### config.mk
export PLATFORM = ihp-sg13g2
export DESIGN_NAME = text_render_pipe
export DESIGN_NICKNAME = d
export VERILOG_FILES = /design/src/rtl/text_render_pipe.sv
export SDC_FILE = /design/constraint.sdc
export NUM_CORES = 1
export LEC_CHECK = 0
export ABC_AREA = 1
export BUFFER_PORTS_ARGS = -buffer_cell sg13g2_buf_2
export CAP_MARGIN = 20
export CORE_MARGIN = 20
export CORE_UTILIZATION = 50
export DETAILED_ROUTE_END_ITERATION = 8
export GPL_TIMING_DRIVEN = 0
export MAX_ROUTING_LAYER = Metal4
export PLACE_DENSITY = 0.74
export RECOVER_POWER = 50
export SLEW_MARGIN = 25
export SYNTH_ARGS = -nofsm -noshare
export SYNTH_HDL_FRONTEND = slang
export SYNTH_SLANG_ARGS = --single-unit
### constraint.sdc
create_clock -name clk -period 4.42 [get_ports clk]
set_input_delay 0.884 -clock clk [delete_from_list [all_inputs] [get_ports clk]]
set_output_delay 0.884 -clock clk [all_outputs]
set_load 0.01 [all_outputs]
### src/rtl/text_render_pipe.sv
// Text-mode pixel pipeline: pixel address -> character cell -> VRAM -> font ROM -> 12-bit colour.
// Optional cursor blink is built when the CURSOR_BLINK_EN macro is defined.
module text_render_pipe #(
    parameter int unsigned COLS      = 70,
    parameter int unsigned ROWS      = 30,
    parameter int unsigned CHAR_W    = 9,
    parameter int unsigned CHAR_H    = 16,
    parameter int unsigned BLINK_DIV = 25000000,
    parameter logic [11:0] FG        = 12'hFFF,
    parameter logic [11:0] BG        = 12'h000
) (
    input  logic              clk,
    input  logic              reset,
    input  logic              pix_valid,
    input  logic [9:0]        h_addr,
    input  logic [9:0]        v_addr,
    input  logic              roll_step,
    input  logic              roll_clear,
    input  logic [6:0]        cursor_col,
    input  logic [4:0]        cursor_row,
    output logic [11:0]       vram_addr,
    input  logic [7:0]        vram_data,
    output logic [11:0]       font_addr,
    input  logic [CHAR_W-1:0] font_data,
    output logic [11:0]       rgb,
    output logic              rgb_valid,
    output logic [4:0]        roll_base
);

    localparam int unsigned OFFX_W = $clog2(CHAR_W);
    localparam int unsigned OFFY_W = $clog2(CHAR_H);
    localparam int unsigned AREA_W = COLS * CHAR_W;
    localparam int unsigned AREA_H = ROWS * CHAR_H;
    localparam int unsigned DEPTH  = 4;

    // Elaboration-time guard on the geometry the address path can hold
    if (COLS * ROWS > 4096 || BLINK_DIV < 1) begin : g_param_check
        $error("text_render_pipe: COLS*ROWS must be <= 4096 and BLINK_DIV >= 1");
    end

    logic              w_frame_start;
    logic [4:0]        w_base;
    logic [9:0]        w_col;
    logic [9:0]        w_row;
    logic [9:0]        w_phys;
    logic [9:0]        w_phys_adj;
    logic [OFFX_W-1:0] w_offx;
    logic [OFFY_W-1:0] w_offy;
    logic              w_in_area;
    logic              w_cursor_hit;
    logic [11:0]       w_vram_addr;
    logic              w_cursor_inv;
    logic              w_pix;
    logic [11:0]       w_rgb;

    logic [4:0]        r_pending;
    logic              r_valid   [1:DEPTH];
    logic [OFFX_W-1:0] r_offx    [1:DEPTH];
    logic              r_in_area [1:DEPTH];
    logic              r_cur     [1:DEPTH];
    logic [OFFY_W-1:0] r_offy1;
    logic [OFFY_W-1:0] r_offy2;

    // S1 address decode; the first pixel of a frame already uses the newly latched roll
    always_comb begin
        w_frame_start = pix_valid && (h_addr == 10'd0) && (v_addr == 10'd0);
        w_base        = w_frame_start ? r_pending : roll_base;
        w_col         = h_addr / 10'(CHAR_W);
        w_offx        = OFFX_W'(h_addr % 10'(CHAR_W));
        w_row         = v_addr / 10'(CHAR_H);
        w_offy        = OFFY_W'(v_addr % 10'(CHAR_H));
        w_in_area     = (32'(h_addr) < AREA_W) && (32'(v_addr) < AREA_H);
        w_cursor_hit  = (w_col == 10'(cursor_col)) && (w_row == 10'(cursor_row));
        w_phys        = w_row + 10'(w_base);
        w_phys_adj    = (w_phys >= 10'(ROWS)) ? (w_phys - 10'(ROWS)) : w_phys;
        w_vram_addr   = 12'(32'(w_phys_adj) * COLS + 32'(w_col));
    end

`ifdef CURSOR_BLINK_EN
    logic [24:0] r_blink_cnt;
    logic        r_blink_phase;

    always_ff @(posedge clk) begin
        if (reset) begin
            r_blink_cnt   <= 25'd0;
            r_blink_phase <= 1'b1;
        end else if (r_blink_cnt == 25'(BLINK_DIV - 1)) begin
            r_blink_cnt   <= 25'd0;
            r_blink_phase <= ~r_blink_phase;
        end else begin
            r_blink_cnt   <= r_blink_cnt + 25'd1;
        end
    end

    assign w_cursor_inv = r_cur[DEPTH] && r_blink_phase;
`else
    assign w_cursor_inv = r_cur[DEPTH];
`endif

    // S5 colour select
    always_comb begin
        w_pix = font_data[r_offx[DEPTH]] ^ w_cursor_inv;
        w_rgb = BG;
        if (r_valid[DEPTH] && r_in_area[DEPTH]) begin
            w_rgb = w_pix ? FG : BG;
        end
    end

    always_ff @(posedge clk) begin
        if (reset) begin
            for (int i = 1; i <= int'(DEPTH); i++) begin
                r_valid[i]   <= 1'b0;
                r_offx[i]    <= '0;
                r_in_area[i] <= 1'b0;
                r_cur[i]     <= 1'b0;
            end
            r_offy1   <= '0;
            r_offy2   <= '0;
            vram_addr <= 12'd0;
            font_addr <= 12'd0;
            rgb       <= BG;
            rgb_valid <= 1'b0;
        end else begin
            r_valid[1]   <= pix_valid;
            r_offx[1]    <= w_offx;
            r_in_area[1] <= w_in_area;
            r_cur[1]     <= w_cursor_hit;
            for (int i = 2; i <= int'(DEPTH); i++) begin
                r_valid[i]   <= r_valid[i-1];
                r_offx[i]    <= r_offx[i-1];
                r_in_area[i] <= r_in_area[i-1];
                r_cur[i]     <= r_cur[i-1];
            end
            r_offy1   <= w_offy;
            r_offy2   <= r_offy1;
            vram_addr <= w_vram_addr;
            font_addr <= 12'({vram_data, r_offy2});
            rgb       <= w_rgb;
            rgb_valid <= r_valid[DEPTH];
        end
    end

    // Pending roll accumulates freely; it only reaches the display at frame start
    always_ff @(posedge clk) begin
        if (reset) begin
            r_pending <= 5'd0;
            roll_base <= 5'd0;
        end else begin
            if (roll_clear) begin
                r_pending <= 5'd0;
            end else if (roll_step) begin
                r_pending <= (r_pending == 5'(ROWS - 1)) ? 5'd0 : (r_pending + 5'd1);
            end
            if (w_frame_start) begin
                roll_base <= r_pending;
            end
        end
    end

endmodule

Word-level counts from Yosys, hierarchy flattened
Memory sizes are Yosys's and may differ from the RTL's.
Cells that the tools add are included.

word-level totals
  bits in latches = 0
  register bits = 55
  ROM bits = 0
  logic and storage cells = 78
  RAM bits = 28
  memories kept = 4

memories
  name       words  bits a word  read ports  clocked after memory_dff  wr ports  RTL line  RTL
  r_offx     4      4            4           0                         4         58        logic [OFFX_W-1:0] r_offx [1:DEPTH];
  r_cur      4      1            4           0                         4         60        logic r_cur [1:DEPTH];
  r_in_area  4      1            4           0                         4         59        logic r_in_area [1:DEPTH];
  r_valid    4      1            4           0                         4         57        logic r_valid [1:DEPTH];

cells by class
  order comparisons = 4
  eq/ne operators = 3
  bitwise operators = 18
  reduce and logical (&&, ||, !) cells = 9
  add/subtract/negate cells = 4
  mux-type cells = 25
  div/mod/pow operators = 2
  $mul = 1
  shift operators = 0

operator list
  kind                     count
  $logic_not A10 Y1        2
  $mux W1                  16
  $mux W4                  4
  $or A1 B1 Y1             16
  $add A12 B10 Y12         1
  $mux W12                 1
  $mul A10 B6 Y11 const B  1
  $div A10 B4 Y10 const B  1
  $eq A10 B7 Y1            1
  $lt A10 B10 Y1 const B   1
  $lt A10 B9 Y1 const B    1
  $mod A10 B4 Y10 const B  1
  $mux W10                 1
  $mux W5                  2
  $sub A7 B5 Y8 const B    1
  $add A6 B5 Y7            1
  $ge A7 B5 Y1 const B     1
  $eq A6 B5 Y1             1
  $add A5 B1 Y5 const B    1
  $eq A5 B5 Y1 const B     1
  $logic_and A1 B1 Y1      5
  $lt A4 B5 Y1 const B     1
  $bmux W1 S4              1
  $reduce_or A2 Y1         2
  other kinds (2)          2

Depth between registers and ports, before layout
Gate-level depths: netlist of the first run.

  depth after elaboration = 9
  gate-level depth with buffers = 40
  depth with buffers taken out = 39

Worst setup path after synthesis of the first run
Ideal clock, no wire load.

  path kind = input-to-reg
  start point = input port v_addr[4]
  end point = register vram_addr[10]
  data arrival time = 3.262 ns
  setup slack = 1.038 ns
  cell stages on the path = 31
  buffers on the path = 1
  required time = 4.299 ns
  cells stage by stage = inv_1 > nand4_1 > nor2_2 > nand3_1 > buf_4 > nand2_2 > nand2_2 > nor2_1 > o21ai_1 > nand2_1 > nand2b_2 > xor2_1 > nand2_2 > inv_2 > nand3_1 > nand2_2 > nand2_2 > inv_4 > nor2_2 > xnor2_1 > nor2_1 > nand3_1 > nand2_1 > nand2_1 > nand3_1 > nand2_1 > nor2_2 > nand3_1 > nand2_1 > nand2_1 > nor2b_1

on the way
  longest elaborated chain between the ends = 8

ends and longest elaborated chain
  element                                               RTL line  RTL
  start, declared                                       16        input logic [9:0] v_addr,
  $logic_not A10 Y1                                     66        w_frame_start = pix_valid && (h_addr == 10'd0) && (v_addr == 10'd0);
  $logic_and A1 B1 Y1                                   66
  $mux W5                                               --
  $add A6 B5 Y7 (*)                                     74        w_phys = w_row + 10'(w_base);
  $sub A7 B5 Y8 / $ge A7 B5 Y1 (equally long branches)  75        w_phys_adj = (w_phys >= 10'(ROWS)) ? (w_phys - 10'(ROWS)) : w_phys;
  $mux W10 (*)                                          75
  $mul A10 B6 Y11 (*)                                   76        w_vram_addr = 12'(32'(w_phys_adj) * COLS + 32'(w_col));
  $add A12 B10 Y12 (*)                                  76
  end signal, assigned                                  136       vram_addr <= w_vram_addr;
  end, declared                                         21        output logic [11:0] vram_addr,

Every way passes the cells marked *; elsewhere a longest branch is shown, timed or not.
A chain may end at the register's enable or synchronous reset.

Final worst setup path of the first run
  start point = input port h_addr[0]
  end point = register vram_addr[10]

on the way
  longest elaborated chain between the ends = 9

ends and longest elaborated chain
  element                                                  RTL line  RTL
  start, declared                                          15        input logic [9:0] h_addr,
  branches (longest 8 deep; another with $div A10 B4 Y10)  --
  $add A12 B10 Y12 (*)                                     76

Mark *: on every way between the ends.

==> impl_metrics.ini, run 1 <==
[placed_design]
io_buffers = 94
place.detailed.hpwl_um = 13100
placed_area_um2 = 9440
place.gp.congestion = 0.6868
placed_cells = 759

[clocking]
postCtsHoldBufs = 0
clockBufferDepth = 2
cts-root-buf = buf_4
clk-insertion-delay-late_ns = 0.32
ctsResizeCount = 0
cts_made_buffers = 17
clkTransAtPathRegs_ns = 0.03
cts.sinks = 72
h-tree-depth = 4
cts_setup_buffers = 0
cts_tree = built

[sta]
fin_setup_tns_ns = 0
period_share_pct = 84.86
maxClockFrequency_mhz = 266.6
min_period_ns = 3.751
timing.hold.ws_ns = 0.2558
finalHoldViolCount = 0
finalClockSkew_ns = 0.002231
timing.slew.headroom_pct = 89.11
setup_viol = 0
rsz0062_at_grt = false
worst_slew_pin_slew_ns = 0.2731
drv_fanout = 1
slew_viol_final = 0

[global_route]
overflow = 0
grt_max_degree = 17
antenna_found_initial = 0
grt_pass1_wl_um = 24920
grt_pass1_vias = 3922
track_usage_pct = 10.69

[floorplan]
dieArea_um2 = 27740
io_pins = 96
core_region_area_um2 = 15270
fp.dieH_um = 166.5
row_count = 32
die_w_um = 166.5
initial_utilization_pct = 52.44
n_tap_cell = 0

[drt]
wl_metal3_um = 5432
drtPass1Iterations = 4
vias_per_cell = 5.036
wl_metal4_um = 509
drt_iter0_markers = 204
drcViolationCount = 0
wl_metal2_um = 9615
vias = 3948
highest_layer = Metal4
ant_nets = 0
wl_per_cell_um = 19.84
wl_um = 15560

[synth]
synthTopCellsByArea = dfrbpq_1 44%, nand2_1 9.2%, nor2b_1 5.9%
synth.avg_cell_area_um2 = 13.69
yosys-top-cells-count = 101 x nand2_1, 72 x dfrbpq_1, 52 x inv_1, 52 x nor2b_1, 49 x nor2_1
synth.top_cell.area_share_pct = 44.05
synth_seq_cells = 72
synth_cell_types = 29
seq_area_frac_synth_pct = 44.05
yosys.area.top_type = dfrbpq_1
ys_dominant_reg_cell = dfrbpq_1
synth_area_um2 = 8007
synth_warnings = 9
synthCells = 585
synth.most_common_cell = nand2_1

[power]
total_power_mw = 1.719
power_leakage_nw = 386.3
irDropWorstVdd_v = 0.003275
powerDensity_nw_per_um2 = 175.5

[run_status]
violations = max-fanout violations
status = finished, violations left

[cells_and_area]
layout-area-overhead-vs-synth_pct = 22.30
n_antenna_cell = 0
nets = 832
layout.cells.non_filler = 784
drive_above_1_share_pct = 17.73
final_area_um2 = 9792

[min_path]
holdCritStartpoint = r_offy1[1]
hold_path_class = reg -> reg

[critical_path]
critPathBufInv = 6
crit_start = h_addr[0]
end_kind = register
critical_path_class = in -> reg
cpMaxStageDelayCell = xor2_1
crit-reg2reg-launch = r_pending[0]
max_stage_delay_ns = 0.25
arrival_ns = 3.95
cpMostUsedCell = nand2_1
cp_data_required_time_ns = 4.62
crit_family = simple AND/OR/NAND/NOR gates
cp_max_fo = 7
cp-start-kind = input pin

[flow_run]
drv_cap = 0
[state kept, by name (all words and copies together), names as in the netlist]
register and cells:
r_in_area 4, roll_base 5, r_offy1 4, r_cur 4
vram_addr 12, rgb_valid 1, font_addr 12, r_valid 4
r_offy2 4, r_offx 16, r_pending 5, rgb 1
[cells in the final DEF (no fill, tap or decap), types with 21 or more instances in the layout]
cell type,synthesis,final
dfrbpq_1,72,72
nor2b_1,52,52
inv_1,52,61
buf_2,0,59
nand2_2,37,36
tiehi,1,72
a21oi_1,33,33
nor2_1,49,50
nand2_1,101,102
buf_1,20,65
xnor2_1,21,21
nand3_1,37,37
[kinds of logic (layout without fill, tap and decap cells)]
logic type	Yosys count	count (layout)	synth area share [%]
AND/OR/NAND/NOR	336	336	36.44
buffers and inverters	89	217	7.115
flip-flops	72	72	44.05
AO/OA/AOI/OAI	54	54	6.275
XOR/XNOR	32	32	5.801
other	1	72	0.09064
multiplexers	1	1	0.2266
[report_power, final]
group          internal (mW)  total (mW)  switching, mW
logic                  0.120       0.301          0.182
clock network          0.277       0.456          0.178
registers              0.954       0.962        0.00798
total                   1.35        1.72          0.368
[per-stage QoR]
stage / utilization, % / setup slack (ns)
floorplan: - / 1.038
global placement: 61.39 / 0.5741
detailed placement: 61.82 / 0.4637
CTS: 64.67 / 0.7894
global route: 64.13 / 0.2819
finish: 64.13 / 0.6690
[worst register-to-register path: stages, from the launching register on]
cell and delay [ns]:
dfrbpq_1 0.20, nand4_1 0.17, nand2_2 0.08, nand2_2 0.07, o21ai_1 0.15, nand2_1 0.09, nand2b_2 0.05, xor2_1 0.25
nand2_2 0.13, inv_2 0.05, nand3_1 0.10, nand2_2 0.10, nand2_2 0.11, inv_4 0.05, nor2_2 0.05, xnor2_1 0.13
nor2_1 0.09, nand3_1 0.22, nand2_1 0.07, nand2_1 0.09, nand3_1 0.06, nand2_1 0.10, nor2_2 0.08, nand3_1 0.12
nand2_1 0.06, nand2_1 0.05, nor2b_1 0.06
[routing by layer]
layer | up-vias | global-route usage (%)
Metal1 | 2210 | -
Metal2 | 1637 | 22.52
Metal3 | 101 | 9.778
Metal4 | 0 | 0.06472
Metal5 | - | -
[final timing paths]
path	to	slack, ns	cells past startpoint
worst max-delay path	vram_addr[10]	0.67	32
worst min-delay path	r_offy2[1]	0.26	1
worst max register to register	vram_addr[10]	1.51	26
worst min register to register	r_offy2[1]	0.26	1
[cell type report]
| cell class | count | area, um^2 |
|---|---|---|
| fill | 848 | 5478 |
| clock inverter | 8 | 43.55 |
| tie | 72 | 522.5 |
| timing repair buffer | 103 | 854.6 |
| sequential | 72 | 3527 |
| multi-input combinational | 423 | 3896 |
| clock buffer | 17 | 391.9 |
| buffer | 21 | 152.4 |
| inverter | 68 | 404.6 |
Power figures use the tool's default switching activity.
==> inputs of run 2 (changes only) <==
--- a/config.mk
+++ b/config.mk
@@ -13,7 +13,7 @@
 export DETAILED_ROUTE_END_ITERATION = 8
 export GPL_TIMING_DRIVEN = 0
 export MAX_ROUTING_LAYER = Metal4
-export PLACE_DENSITY = 0.74
+export PLACE_DENSITY = 0.77
 export RECOVER_POWER = 50
 export SLEW_MARGIN = 25
 export SYNTH_ARGS = -nofsm -noshare
==> constraint.sdc (replaced) <==
create_clock -name clk -period 3.35 [get_ports clk]
set_input_delay 0.67 -clock clk [delete_from_list [all_inputs] [get_ports clk]]
set_output_delay 0.67 -clock clk [all_outputs]
set_load 0.01 [all_outputs]
==> run 2 against run 1 <==
- the run ends with max-fanout violations, negative setup slack unresolved
- die area did not move
- global-route usage fell by 0.064 points
- clock power rose by 33%
- clock skew rose by 0.0011 ns
- clock-buffer cell count did not move
==> impl_metrics.ini, run 2 (synthesized netlist as in run 1, its figures left out) <==
[run_status]
status = finished, violations left
violations = max-fanout violations, negative setup slack

[sta]
maxClockFrequency_mhz = 297.6
slew_viol_final = 0
period_share_pct = 100.3
timing.slew.headroom_pct = 91.29
drv_fanout = 1
finalClockSkew_ns = 0.003307
rsz0062_at_grt = true
min_period_ns = 3.361
setup_ws_ns = -0.01066
setup_viol = 1
finalHoldViolCount = 0
worst_slew_pin_slew_ns = 0.2183

[cells_and_area]
drive_above_1_share_pct = 25.26
largestRegisters = r_offx (16), font_addr (12), vram_addr (12)
nets = 907
layout_common_cells = 103 x buf_1, 91 x nand2_1, 77 x buf_2
n_antenna_cell = 0
fin_util_pct = 71.64
largest_register_ffs = 16
regMostFlops = r_offx
layout_commonest_cell = buf_1
layout-area-overhead-vs-synth_pct = 36.62
final_area_um2 = 10940

[power]
power_leakage_nw = 346.1
irDropWorstVdd_v = 0.004433
powerDensity_nw_per_um2 = 217.3

[floorplan]
fp.dieH_um = 166.5
dieArea_um2 = 27740
row_count = 32
n_tap_cell = 0
initial_utilization_pct = 52.44
io_pins = 96
die_w_um = 166.5
core_region_area_um2 = 15270

[drt]
ant_nets = 0
vias = 4490
drcViolationCount = 0
drt_iter0_markers = 294
vias_per_cell = 5.227
wl_per_cell_um = 20.53
drtPass1Iterations = 5
wl_um = 17630

[critical_path]
cpMostUsedCell = nand2_2
critical_path_class = in -> reg
cp_data_required_time_ns = 3.51
max_stage_delay_ns = 0.20
end_kind = register
arrival_ns = 3.52
cpMaxStageDelayCell = xnor2_1
reg2reg_depth = 25
cp-start-kind = input pin
cp_max_fo = 5

[global_route]
track_usage_pct = 10.63
grt_pass1_wl_um = 24520
antenna_found_initial = 0
overflow = 0
grt_max_degree = 17
grt_pass1_vias = 3801

[clocking]
postCtsHoldBufs = 0
cts.sinks = 72
cts_tree = built
clk-insertion-delay-late_ns = 0.33
clockBufferDepth = 2
cts-root-buf = buf_4
clkTransAtPathRegs_ns = 0.04
h-tree-depth = 4
cts_made_buffers = 17

[placed_design]
io_buffers = 94
pre_cts_ws_ns = -0.4011
place.gp.congestion = 0.6977
place.detailed.hpwl_um = 13150
placed_area_um2 = 9440

[min_path]
hold_path_class = reg -> reg
holdPathStages = 1

[flow_run]
drv_cap = 0
-- run 2: cell types whose count changed in the layout (fill, tap and decap cells not counted), moves of 7 or more --
cell	before	now
buf_1	65	103
buf_2	59	77
buf_8	16	26
inv_1	61	49
inv_4	2	12
inv_8	0	7
nand2_1	102	91
nand2_2	36	47
nor2_1	50	39
nor2_2	8	19
-- run 2: power by group --
part	internal (mW)	switching (mW)
logic	0.221	0.280
registers	1.26	0.0110
clock network	0.366	0.241
-- run 2: path summary, 6_finish.rpt --
| check | from | to | slack [ns] |
|---|---|---|---|
| max | h_addr[7] | r_cur[0][1] | -0.01 |
| min | r_offy2[3] | font_addr[3] | 0.26 |
| max reg2reg | r_pending[0] | vram_addr[9] | 0.58 |
| min reg2reg | r_offy2[3] | font_addr[3] | 0.26 |
-- run 2: metal layers --
| layer | wire (um) | vias up | global-route usage (%) | part of all wire [%] |
|---|---|---|---|---|
| Metal1 | - | 2376 | - | - |
| Metal2 | 10240 | 1900 | 22.39 | 58 |
| Metal4 | 1431 | 0 | 0.2427 | 8.1 |
| Metal5 | 0 | - | - | 0 |
| Metal3 | 5962 | 214 | 9.580 | 34 |
-- run 2: through the flow --
step | instances | TNS, ns | hold WS (ns) | power (mW)
6_report | 859 | -0.01066 | 0.2554 | 2.377
5_1_grt | 859 | -1.577 | 0.2552 | 2.481
4_1_cts | 788 | 0 | 0.2534 | 2.305
3_5_place_dp | 759 | -3.815 | 0.2478 | 1.683
3_3_place_gp | 750 | -1.809 | 0.2475 | 1.662
2_1_floorplan | 656 | 0 | 0.2464 | 1.568
-- run 2: repair_timing --
| item | 4_1_cts | 5_1_grt |
|---|---|---|
| cloned | 0 | 0 |
| hold endpoints to repair | 0 | 0 |
| setup buffers | 4 | 71 |
| pin swaps | 4 | 48 |
| resized for setup | 1 | 85 |
| setup endpoints to repair | 6 | 13 |
-- run 2: area by class of cell --
class | count | area [um^2]
repair buffers | 178 | 1745
multi-input cells | 423 | 4010
plain buffers | 21 | 159.7
clock buffers | 17 | 391.9
inverters | 68 | 538.9
flip-flops and latches | 72 | 3527
fillers | 716 | 4331
clock inverters | 8 | 43.55
tie cells | 72 | 522.5
-- run 2: worst max-delay path, delay by kind of cell --
kind | cells | cell delay, ns
xor gates and xnor gates | 4 | 0.64
buffers and inverters | 2 | 0.08
and+or+nand+nor | 22 | 1.97
AOI/OAI and AO/OA | 1 | 0.14
